<file path="config.mk">
export PLATFORM = ihp-sg13g2
export DESIGN_NAME = sdf_twiddle_mul
export DESIGN_NICKNAME = d
export VERILOG_FILES = /design/src/rtl/sdf_twiddle_mul.sv
export SDC_FILE = /design/constraint.sdc
export NUM_CORES = 1
export LEC_CHECK = 0
export BUFFER_PORTS_ARGS = -buffer_cell sg13g2_buf_2
export CAP_MARGIN = 5
export CORE_MARGIN = 25
export CORE_UTILIZATION = 35
export CTS_BUF_LIST = sg13g2_buf_2
export CTS_CLUSTER_SIZE = 5
export DETAILED_ROUTE_END_ITERATION = 10
export PLACE_DENSITY = 0.49
export RECOVER_POWER = 100
export SYNTH_ARGS = -nofsm -noshare
export SYNTH_HDL_FRONTEND = slang
export SYNTH_SLANG_ARGS = --single-unit
</file>
<file path="constraint.sdc">
create_clock -name clk -period 4.45 [get_ports clk]
set_input_delay 0.2225 -clock clk [delete_from_list [all_inputs] [get_ports clk]]
set_output_delay 0.2225 -clock clk [all_outputs]
set_load 0.02 [all_outputs]
</file>
<file path="src/rtl/sdf_twiddle_mul.sv">
// Twiddle-factor rotation stage for the radix-2^2 SDF FFT.
// Each streamed sample n is multiplied by W_N^k, where k = bitrev2(n / (N/4)) * (n mod N/4).
// The result is rounded half toward +inf and saturated to WIDTH bits.
// The pipeline has three register stages: inputs+ROM, products, then sum/round/saturate.
module sdf_twiddle_mul #(
  parameter int N        = 64,
  parameter int WIDTH    = 8,
  parameter int TW_WIDTH = 8
) (
  input  logic                    clk,
  input  logic                    rst_n,
  input  logic                    enable_in,
  input  logic signed [WIDTH-1:0] in_re,
  input  logic signed [WIDTH-1:0] in_im,
  output logic                    enable_out,
  output logic signed [WIDTH-1:0] out_re,
  output logic signed [WIDTH-1:0] out_im
);

  localparam int  LN     = $clog2(N);
  localparam int  F      = TW_WIDTH - 2;
  localparam int  PW     = WIDTH + TW_WIDTH;
  localparam int  SW     = PW + 1;
  localparam int  STAGES = 3;
  localparam real PI     = 3.14159265358979323846;

  localparam logic signed [SW-1:0] HALF = SW'(2 ** (F - 1));
  localparam logic signed [SW-1:0] MAXV = SW'(2 ** (WIDTH - 1) - 1);
  localparam logic signed [SW-1:0] MINV = SW'(-(2 ** (WIDTH - 1)));

  // Twiddle ROM. Each entry is computed at elaboration and rounded to nearest.
  // Entry k = 0 comes out as exactly c = 2^F, s = 0.
  logic signed [TW_WIDTH-1:0] rom_c [N];
  logic signed [TW_WIDTH-1:0] rom_s [N];

  for (genvar gk = 0; gk < N; gk++) begin : g_rom
    localparam real ANG = 2.0 * PI * real'(gk) / real'(N);
    localparam int  CI  = $rtoi($floor($cos(ANG) * real'(2 ** F) + 0.5));
    localparam int  SI  = $rtoi($floor($sin(ANG) * real'(2 ** F) + 0.5));
    assign rom_c[gk] = TW_WIDTH'(CI);
    assign rom_s[gk] = TW_WIDTH'(SI);
  end

  // Position within the frame. Any idle cycle restarts the frame at index 0.
  logic [LN-1:0] cnt;

  // Sample counter: wraps at N and clears on any enable_in-low cycle.
  always_ff @(posedge clk or negedge rst_n) begin
    if (!rst_n)         cnt <= '0;
    else if (enable_in) cnt <= cnt + LN'(1);
    else                cnt <= '0;
  end

  // Twiddle index: the quadrant bits are swapped (bit-reversed), then multiplied by the offset in the sub-block.
  logic [1:0]    q, qr;
  logic [LN-3:0] m;
  logic [LN-1:0] k;

  assign q  = cnt[LN-1:LN-2];
  assign qr = {q[0], q[1]};
  assign m  = cnt[LN-3:0];
  assign k  = {{(LN-2){1'b0}}, qr} * {2'b00, m};

  logic [STAGES-1:0]          vld_pipe;
  logic signed [WIDTH-1:0]    a1, b1;
  logic signed [TW_WIDTH-1:0] c1, s1;
  logic signed [PW-1:0]       p_ac, p_bs, p_bc, p_as;

  // Valid shift register. It tracks the data stages one for one.
  always_ff @(posedge clk or negedge rst_n) begin
    if (!rst_n) vld_pipe <= '0;
    else        vld_pipe <= {vld_pipe[STAGES-2:0], enable_in};
  end

  assign enable_out = vld_pipe[STAGES-1];

  // Stage 1: capture the sample together with its twiddle.
  always_ff @(posedge clk or negedge rst_n) begin
    if (!rst_n) begin
      a1 <= '0; b1 <= '0; c1 <= '0; s1 <= '0;
    end else begin
      a1 <= in_re;
      b1 <= in_im;
      c1 <= rom_c[k];
      s1 <= rom_s[k];
    end
  end

  // Stage 2: full-precision products.
  always_ff @(posedge clk or negedge rst_n) begin
    if (!rst_n) begin
      p_ac <= '0; p_bs <= '0; p_bc <= '0; p_as <= '0;
    end else begin
      p_ac <= PW'(a1) * PW'(c1);
      p_bs <= PW'(b1) * PW'(s1);
      p_bc <= PW'(b1) * PW'(c1);
      p_as <= PW'(a1) * PW'(s1);
    end
  end

  // Round half toward +inf, drop the F fraction bits, then clamp to WIDTH.
  function automatic logic signed [WIDTH-1:0] rnd_sat(input logic signed [SW-1:0] s);
    logic signed [SW-1:0] r;
    r = (s + HALF) >>> F;
    if (r > MAXV)      return MAXV[WIDTH-1:0];
    else if (r < MINV) return MINV[WIDTH-1:0];
    else               return r[WIDTH-1:0];
  endfunction

  logic signed [SW-1:0] sum_re, sum_im;

  // Complex multiply by (c - j*s): re = a*c + b*s, im = b*c - a*s.
  always_comb begin
    sum_re = '0;
    sum_im = '0;
    sum_re = {p_ac[PW-1], p_ac} + {p_bs[PW-1], p_bs};
    sum_im = {p_bc[PW-1], p_bc} - {p_as[PW-1], p_as};
  end

  // Stage 3: the outputs update only for valid samples and otherwise hold.
  always_ff @(posedge clk or negedge rst_n) begin
    if (!rst_n) begin
      out_re <= '0;
      out_im <= '0;
    end else if (vld_pipe[STAGES-2]) begin
      out_re <= rnd_sat(sum_re);
      out_im <= rnd_sat(sum_im);
    end
  end

endmodule

</file>
==> key figures, run 1 <==
Status
  • Outcome: finished, violations left
  • Failing checks: max-fanout violations

Layout
  • Share of cells above drive strength 1: under 10%
  • Commonest non-fill, non-tap cell in the layout: nand2_1
  • Filler cell count: about 6500
  • Nets: around 3000
  • Most frequent cells in the layout: 438 x nand2_1, 366 x xnor2_1, 338 x o21ai_1, 263 x nor2_1, 228 x buf_1
  • P&R area growth vs syn: -0.1779%

Power and ir drop
  • Internal: 1.842 mW
  • Max VDD drop: 0.001865 V
  • PD cells: between 70 and 80 nW/um^2
  • Sw Ratio: 23.52%
  • Total power: about 2.4 mW
  • P_sw: around 0.57 mW
  • Reg power frac: roughly 63%
  • Combinational power share: between 10% and 20%
  • Lkg Pwr: roughly 4000 nW
  • Clock share of power: between 20 and 25%

Clock tree
  • Number of hold buffers added after cts: 18
  • PostCTS Resize Cnt: 0
  • Post-CTS Setup Inserts: 0
  • Worst-skew pair later-pin latency: 0.55 ns
  • Worst-path clk slew: around 0.07 ns
  • Total CTS buffers: ~50
  • Sink Count: around 120
  • CTS Root Cell: buf_2
  • Longest Clk Path Bufs: 3
  • TritonCTS clock tree: done
  • H-tree depth: 5

Placement
  • DP Wirelength: ~66 mm
  • RD Place Congestion: 0.4849
  • Number of port buffers: 35

Global routing
  • Initial antenna violation count: 2
  • Largest net degree at the start of global routing: 17
  • Total grt overflow: 0
  • GRT Overall Usage: 7.896%
  • Number of global-route vias before repair: 18780
  • First-pass GRT wire length: ~120 mm

Die
  • Core area: 94650 sq um
  • Die area: about 130000 sq um
  • I/O Pins: 36
  • # Taps: 0
  • Row count: 81
  • Die height: between 300 and 400 microns
  • Die Wd: 360 microns
  • Starting Density: a little over a third

Synth
  • Seq/Total Area, Yosys: ~18%
  • Syn Nets: about 3000
  • Largest family of logic cells by synthesized area: simple AND/OR/NAND/NOR gates
  • Post-Synthesis Cell Area: ~34000 sq um
  • Post-synthesis compound-gate area fraction: 21.88%
  • Synth cell types: 33
  • Syn_area_per_cell: between 10 and 15 sq um
  • Synth warnings: 1
  • Synthesized flop and latch total: between 100 and 150
  • Mux cell area share after synthesis: less than 1%
  • Xor and xnor area share after synthesis: 21.02%
  • Cells after Synth: 2958
  • Post-synthesis simple-gate area fraction: about 29%

STA
  • Setup Skew: around 0.036 ns
  • Unrepaired setup endpoints after global routing: no
  • Endpoints failing setup: 0
  • Final Max Slew Viols: 0
  • Fmax: between 0.2 and 0.3 GHz
  • Final period util: about 83%
  • Worst-Margin Slew: just under 0.6 ns
  • Worst slew margin: approximately three quarters
  • Final hold vios: 0
  • Final worst path period need: around 3.7 ns
  • Pins over their fanout limit: 1
  • Setup TNS: 0 ns

Route
  • Drt drc: 0
  • Post-route ant nets: 0
  • Routed Wire Length: about 80 mm
  • Avg Vias per Cell: ~6.4
  • Wire length per cell: around 27 microns
  • 1st-pass router iterations: 4
  • DRT iter0 DRCs: 1138
  • Via count: approximately 19000

Setup path
  • Critical Path Sink Type: register
  • Cell repeated most along the worst path: xnor2_1
  • Slowest CP cell: dfrbpq_1
  • CP top delay family: compound AO/OA/AOI/OAI gates
  • CP cell instances: buf_1, buf_1, a22oi_1, o21ai_1, xnor2_1, xnor2_1, xor2_1, xnor2_1, xnor2_1, nand2b_1, a22oi_1, a21oi_1, o21ai_1, a21oi_1, nor3_1, nand2b_1, a21oi_1, o21ai_1, a21o_1, a22oi_1
  • Required time worst endpoint: between 4 and 5 ns
  • WP data arrival: ~4.1 ns
  • Crit path kind: register to register
  • Critical Path Fanout Max: 8
  • Startpoint types: register
  • Critical Path Max Stage Delay: approximately 0.31 ns
  • CP bufs+invs: 2

Job
  • Max_cap viols: 0

Worst hold path
  • Worst min-delay path class: input pin to register
logic make-up (layout without fill, tap and decap cells):
kind of cell           Yosys count  in the layout
AND/OR/NAND/NOR               1193           1193
AO/OA/AOI/OAI                  746            746
XOR/XNOR                       487            487
flip-flops                     121            121
other                            0              1
buffers and inverters          397            423
multiplexers                    14             14
cells in the mapped netlist:
cell type,instances,area share [%]
buf_2,51,1.4
a21oi_2,4,0.17
nor3_1,50,1.3
mux2_1,13,0.70
and2_1,79,2.1
a21o_1,57,2.2
xnor2_1,366,16
mux4_1,1,0.11
buf_4,29,1.3
buf_1,199,4.3
dfrbpq_1,121,18
nand3b_1,16,0.60
inv_1,106,1.7
and3_1,9,0.34
o21ai_1,338,9.1
nor4_1,9,0.29
nor2_1,263,5.7
and4_1,3,0.13
a221oi_1,38,1.6
nand2_2,3,0.097
or2_1,51,1.4
xor2_1,121,5.2
nand2b_1,99,2.7
or3_1,8,0.30
nand4_1,42,1.4
nand3_1,70,1.9
a22oi_1,88,2.8
or4_1,1,0.043
buf_16,1,0.13
a21oi_1,221,6.0
nor2b_1,53,1.4
nand2_1,437,9.4
buf_8,11,0.77
cell type report:
| cell class | instances | area, sq um | share of cell area [%] |
|---|---|---|---|
| diodes | 1 | 5.443 | 0.01621 |
| clock inverters | 7 | 38.10 | 0.1135 |
| repair buffers | 261 | 2099 | 6.252 |
| flip-flops and latches | 121 | 5928 | 17.65 |
| clock buffers | 49 | 444.5 | 1.324 |
| inverters | 106 | 577.0 | 1.718 |
| multi-input cells | 2440 | 24480 | 72.92 |
power groups by stage:
stage	clock network [mW]	registers, mW	logic [mW]
3_3_place_gp	0	1.55	0.325
4_1_cts	0.576	1.53	0.340
5_1_grt	0.631	1.53	0.371
3_5_place_dp	0	1.55	0.329
6_report	0.549	1.53	0.333
2_1_floorplan	0	1.55	0.223
flip-flops by register name, indices dropped and copies added (netlist names):
| name | count |
|---|---|
| p_ac | 16 |
| p_as | 16 |
| p_bc | 16 |
| p_bs | 16 |
| a1 | 8 |
| b1 | 8 |
| c1 | 8 |
| out_im | 8 |
| out_re | 8 |
| s1 | 8 |
| cnt | 6 |
| vld_pipe | 3 |
worst paths after layout:
path / startpoint / slack, ns / depth (start not counted) / to
max in group asynchronous: rst_n / 2.94 / 6 / p_bs[3]
hold / removal: in_im[5] / 0.15 / 2 / b1[5]
setup / recovery: a1[2] / 0.73 / 20 / p_ac[14]
min in group asynchronous: rst_n / 0.44 / 2 / p_ac[13]
setup reg to reg: a1[2] / 0.73 / 20 / p_ac[14]
hold reg to reg: vld_pipe[0] / 0.21 / 0 / vld_pipe[1]
per-layer routing:
layer	track usage (%)	wire, microns	vias up
Metal5	0	152	-
Metal4	0.2435	3214	9
Metal3	13.02	35940	508
Metal2	18.88	40840	8789
Metal1	-	-	9890
stage by stage:
| step | hold WS (ns) | util, % | cells | area, sq um | setup slack, ns |
|---|---|---|---|---|---|
| final | 0.1505 | 35.47 | 2985 | 33580 | 0.7348 |
| after global routing | 0.01441 | 35.47 | 2984 | 33570 | 0.3600 |
| after CTS | 0.02436 | 35.49 | 2982 | 33590 | 0.7389 |
| after detailed placement | 0.1911 | 34.67 | 2908 | 32820 | 0.7570 |
| after global placement | 0.1930 | 34.67 | 2908 | 32820 | 0.8093 |
| after floorplan | 0.1836 | - | 2958 | 33640 | 1.617 |
(Power assumes the default switching activity.)
==> inputs of run 2 (changes only) <==
Settings changed: PLACE_DENSITY 0.49 to 0.51.
Clock period 4.45 ns to 3.1 ns, I/O delays scaled along.
==> run 2 against run 1 <==
The flow still finishes with violations (max-fanout violations); setup slack worse by 0.70 ns; die area stayed put; first-iteration DRC count increased by 11%; combinational power grew 60%; critical path depth increased by 4; clock power is 43% higher; final cell count rose by 13%; clock skew increased by 0.022 ns; critical path type unchanged; critical endpoint is now p_bs[15]; largest power group unchanged.
==> key figures, run 2 (synthesis results as in run 1) <==
STA
  • Final period util: 98.78%
  • Final hold vios: 0
  • Setup Skew: between 0.05 and 0.06 ns
  • Fmax: approximately 0.33 GHz
  • Pins over their fanout limit: 1
  • Endpoints failing setup: 0
  • Final worst path period need: between 3 and 4 ns
  • Worst slew margin: approximately 82%
  • Setup TNS: 0 ns
  • Final Max Slew Viols: 0
  • Worst-Margin Slew: 0.4482 ns
  • Unrepaired setup endpoints after global routing: yes

Clock tree
  • Worst-skew pair later-pin latency: 0.58 ns
  • TritonCTS clock tree: done
  • Sink Count: 121
  • Longest Clk Path Bufs: 3
  • CTS Root Cell: buf_2
  • H-tree depth: 5
  • Worst-path clk slew: around 0.07 ns
  • Total CTS buffers: a little under 50

Route
  • Post-route ant nets: 0
  • Avg Vias per Cell: a little over 6
  • Via count: between 20000 and 25000
  • DRT iter0 DRCs: 1264
  • 1st-pass router iterations: 5
  • Wire length per cell: between 20 and 25 microns
  • Routed Wire Length: roughly 80 mm
  • Drt drc: 0

Layout
  • Commonest non-fill, non-tap cell in the layout: buf_1
  • P&R area growth vs syn: 11.65%
  • Final std cells w/o fill: ~3400
  • Share of cells above drive strength 1: just under 9%
  • Nets: approximately 3400
  • Antenna Diode Count: 0
  • Most frequent cells in the layout: 453 x buf_1, 421 x nand2_1, 366 x xnor2_1, 338 x o21ai_1, 259 x nor2_1

Global routing
  • Number of global-route vias before repair: approximately 19000
  • Initial antenna violation count: 1
  • First-pass GRT wire length: between 100 and 150 mm
  • Largest net degree at the start of global routing: 17
  • Total grt overflow: 0
  • GRT Overall Usage: under 10%

Power and ir drop
  • Max VDD drop: 0.003106 V
  • PD cells: around 94 nW/um^2
  • Lkg Pwr: approximately 3700 nW

Die
  • Core area: ~95000 sq um
  • Die area: 129600 sq um
  • I/O Pins: 36
  • # Taps: 0
  • Row count: 81
  • Die height: roughly 360 microns
  • Die Wd: 360 microns
  • Starting Density: around 36%

Placement
  • Number of port buffers: 35
  • RD Place Congestion: 0.4674
  • DP Wirelength: between 60 and 70 mm
  • Cells after DPL: between 3000 and 4000

Setup path
  • R2r startpoint: s1[2]
  • Reg2reg end: p_bs[15]
  • Critical Path Sink Type: register
  • Required time worst endpoint: between 3 and 4 ns
  • R2R depth: 24
  • Critical Path Fanout Max: 5
  • Crit path kind: register to register
  • WP data arrival: 3.48 ns
  • Startpoint types: register
  • R2R Setup Slk: around 0.038 ns

Worst hold path
  • Worst min-delay path class: register to register
  • Hold Startpoint: vld_pipe[0]
  • Worst hold stages: 0
  • Hold Path End: vld_pipe[1]

Job
  • Max_cap viols: 0

Status
  • Failing checks: max-fanout violations
  • Outcome: finished, violations left
[run 2: changes by cell type in the layout (fill, tap and decap cells not counted), sizes merged]
cell         delta
antennanp       -1
buf           +365
dlygate4sd3    +15
[run 2: report_power, final]
| group | internal (mW) | total, mW | switching [mW] |
|---|---|---|---|
| registers | 2.16 | 2.21 | 0.0444 |
| clock network | 0.319 | 0.784 | 0.462 |
| logic | 0.217 | 0.533 | 0.316 |
[run 2: worst max path at each step]
stage | startpoint | end | depth (start not counted)
finish | s1[2] | p_bs[15] | 24
global route | s1[2] | p_bs[15] | 24
CTS | s1[2] | p_bs[15] | 19
detailed placement | s1[2] | p_bs[15] | 18
global placement | s1[2] | p_bs[15] | 19
floorplan | b1[3] | p_bs[15] | 23
[run 2: timing repair]
action	in CTS	in global routing
hold endpoints to repair	29	12
gates resized for setup	5	148
setup buffers	6	136
hold buffers	23	12
pin swaps	7	133
setup endpoints to repair	7	25
[run 2: critical path: stages (launching register included)]
cell and delay, ns:
dfrbpq_2 0.23, buf_8 0.09, nand2_2 0.03, xor2_1 0.16
xor2_1 0.19, xnor2_1 0.16, xnor2_1 0.13, buf_2 0.11
buf_1 0.07, a21oi_2 0.09, a221oi_1 0.09, a22oi_1 0.16
buf_1 0.12, nand3_1 0.09, o21ai_1 0.06, buf_2 0.11
a21oi_2 0.11, o21ai_1 0.13, buf_1 0.11, a21oi_2 0.05
o21ai_1 0.16, a21oi_2 0.10, o21ai_1 0.18, a21o_1 0.15
a22oi_1 0.05
[run 2: metrics by stage]
step	utilization (%)	power [mW]	hold WS (ns)	worst slack (ns)	instance area [sq um]
2_1_floorplan	-	2.546	0.1836	0.2672	33640
3_3_place_gp	36.79	2.716	0.1885	-0.04037	34820
3_5_place_dp	36.79	2.724	0.1955	-0.1164	34820
4_1_cts	37.75	3.525	0.01479	-0.01496	35730
5_1_grt	39.68	3.709	0.2136	-0.2375	37550
6_report	39.68	3.523	0.2010	0.03789	37550
[run 2: area by class of cell]
cell class	instances	area (sq um)
clock inverters	7	38.10
flip-flops and latches	121	5977
multi-input cells	2440	24770
inverters	106	580.6
fillers	6283	57090
repair buffers	641	5743
clock buffers	49	444.5
[run 2: metal layers]
layer / wire length [microns] / track usage [%] / part of all wire (%)
Metal5: 46 / 0 / 0.056
Metal2: 42340 / 18.93 / 51
Metal4: 3492 / 0.2755 / 4.2
Metal3: 36470 / 13.16 / 44
==> inputs of run 3 (changes only) <==
Settings changed: CTS_BUF_LIST sg13g2_buf_2 to sg13g2_buf_8, GPL_ROUTABILITY_DRIVEN from default to 0.
==> run 3 against run 2 <==
The run still ends with max-fanout violations unresolved; critical endpoint unchanged; critical path type unchanged; highest routed layer unchanged; sequential share of layout area about the same; register-to-register slack got worse by 0.03 ns; sequential cell count unchanged; die area unchanged; sequential power about the same; non-clock buffer count decreased by 63; worst hold slack got worse by 0.0043 ns; via count decreased by 1.1%; wire length decreased by 1.2%; fmax decreased by 0.91%.
==> key figures, run 3 (synthesis results as in run 1) <==
Route
  • Post-route ant nets: 0
  • Via count: 20200
  • Avg Vias per Cell: between 6 and 7
  • Drt drc: 0
  • Wire length per cell: 24.64 microns
  • DRT iter0 DRCs: between 1000 and 1500
  • Routed Wire Length: just over 80 mm
  • 1st-pass router iterations: 5

Die
  • Die Wd: about 360 microns
  • Row count: 81
  • Die height: 360 microns
  • Die area: approximately 130000 sq um
  • I/O Pins: 36
  • Core area: 94650 sq um
  • Starting Density: between 30 and 40%
  • # Taps: 0

Layout
  • Nets: 3315
  • Share of cells above drive strength 1: under 10%
  • Final Util: roughly 40%
  • Reg area: 5971 sq um
  • Antenna Diode Count: 0
  • P&R area growth vs syn: 11.32%
  • Commonest non-fill, non-tap cell in the layout: buf_1
  • Most frequent cells in the layout: 451 x buf_1, 422 x nand2_1, 366 x xnor2_1, 338 x o21ai_1, 260 x nor2_1
  • Filler cell count: between 6000 and 7000
  • Area occupied by multi-input gates: 24720 sq um
  • Finished Cell Area: about 37000 sq um

STA
  • Worst-Margin Slew: about 0.44 ns
  • Unrepaired setup endpoints after global routing: yes
  • Final worst path period need: 3.090 ns
  • Endpoints failing setup: 0
  • Fmax: 0.3236 GHz
  • Final period util: 99.68%
  • Final Max Slew Viols: 0
  • Setup Skew: 0.03509 ns
  • Worst slew margin: approximately 83%
  • Final hold vios: 0
  • Setup ws final: 0.009895 ns
  • Pins over their fanout limit: 1

Global routing
  • Initial antenna violation count: 0
  • Total grt overflow: 0
  • Number of global-route vias before repair: 19300
  • First-pass GRT wire length: about 130 mm
  • GRT Overall Usage: between 7 and 8%
  • Largest net degree at the start of global routing: 17

Placement
  • Setup WS pre-CTS: -0.1164 ns
  • Number of port buffers: 35
  • Area after DPL: about 35000 sq um
  • DP Wirelength: about 67 mm

Worst hold path
  • Worst min-delay path class: register to register

Clock tree
  • TritonCTS clock tree: done
  • CTS Root Cell: buf_8
  • Worst-path clk slew: 0.03 ns
  • Sink Count: around 120
  • H-tree depth: 5
  • Total CTS buffers: 49
  • Worst-skew pair later-pin latency: about 0.36 ns
  • Longest Clk Path Bufs: 3

Power and ir drop
  • PD cells: about 120 nW/um^2
  • Lkg Pwr: between 3000 and 4000 nW
  • Max VDD drop: around 0.015 V
  • Total power: ~4.5 mW

Job
  • Max_cap viols: 0

Setup path
  • Startpoint types: register
  • Critical Path Fanout Max: 8
  • Required time worst endpoint: ~3.3 ns
  • Critical Path Sink Type: register
  • WP data arrival: ~3.3 ns
  • Crit path kind: register to register

Status
  • Failing checks: max-fanout violations
  • Outcome: finished, violations left
run 3: cell types whose count changed in the layout (fill, tap and decap cells not counted), sizes merged:
cell         delta
dlygate4sd3    -18
buf            -45
run 3: cell type report:
cell class | instances | area share (%)
timing repair buffer | 578 | 13.30
sequential | 121 | 15.95
multi-input combinational | 2440 | 66.02
clock buffer | 49 | 3.087
inverter | 106 | 1.546
clock inverter | 7 | 0.1018
run 3: final timing paths:
kind	to	from	cells past startpoint	slack [ns]
hold reg to reg	vld_pipe[1]	vld_pipe[0]	0	0.20
setup reg to reg	p_bs[15]	b1[1]	20	0.01
setup / recovery	p_bs[15]	b1[1]	20	0.01
max in group asynchronous	out_im[1]	rst_n	4	1.97
hold / removal	vld_pipe[1]	vld_pipe[0]	0	0.20
min in group asynchronous	c1[2]	rst_n	1	0.28
run 3: per-stage QoR:
| stage | TNS (ns) | hold WS, ns | instances |
|---|---|---|---|
| finish | 0 | 0.1966 | 3301 |
| global route | -3.358 | 0.1165 | 3301 |
| CTS | 0 | 0.1430 | 3216 |
| detailed placement | -0.2233 | 0.1955 | 3133 |
| global placement | -0.04037 | 0.1885 | 3133 |
| floorplan | 0 | 0.1836 | 2958 |
run 3: timing repair:
action	in CTS	in global routing
pin swaps	10	101
hold buffers	17	0
endpoints found under the hold margin	17	0
gates resized for setup	4	119
endpoints found under the setup margin	3	27
setup buffers	10	85
run 3: metal layers:
metal / routed length (microns) / GRT usage, % / share of wire (%) / vias up
Metal1: - / - / - / 10550
Metal5: 38 / 0 / 0.047 / -
Metal2: 41620 / 19.02 / 51 / 9093
Metal4: 3547 / 0.2851 / 4.4 / 5
Metal3: 36130 / 13.15 / 44 / 548
run 3: worst max-delay path, stage by stage (launching register included):
cell and delay [ns]:
dfrbpq_2 0.24, nand2_2 0.07, xor2_1 0.13, xor2_1 0.19, xnor2_1 0.16, xnor2_1 0.13
buf_2 0.11, a221oi_1 0.23, nor3_2 0.10, o21ai_1 0.18, a21oi_2 0.10, o21ai_1 0.19
a21oi_2 0.16, o21ai_1 0.14, buf_1 0.11, a21oi_2 0.05, o21ai_1 0.16, a21oi_2 0.10
o21ai_1 0.18, a21o_1 0.16, a22oi_1 0.05
run 3: power breakdown:
part / switching, mW / internal (mW) / total [mW]
Clock: 0.596 / 1.16 / 1.76
Combinational: 0.310 / 0.193 / 0.503
Sequential: 0.0445 / 2.18 / 2.22
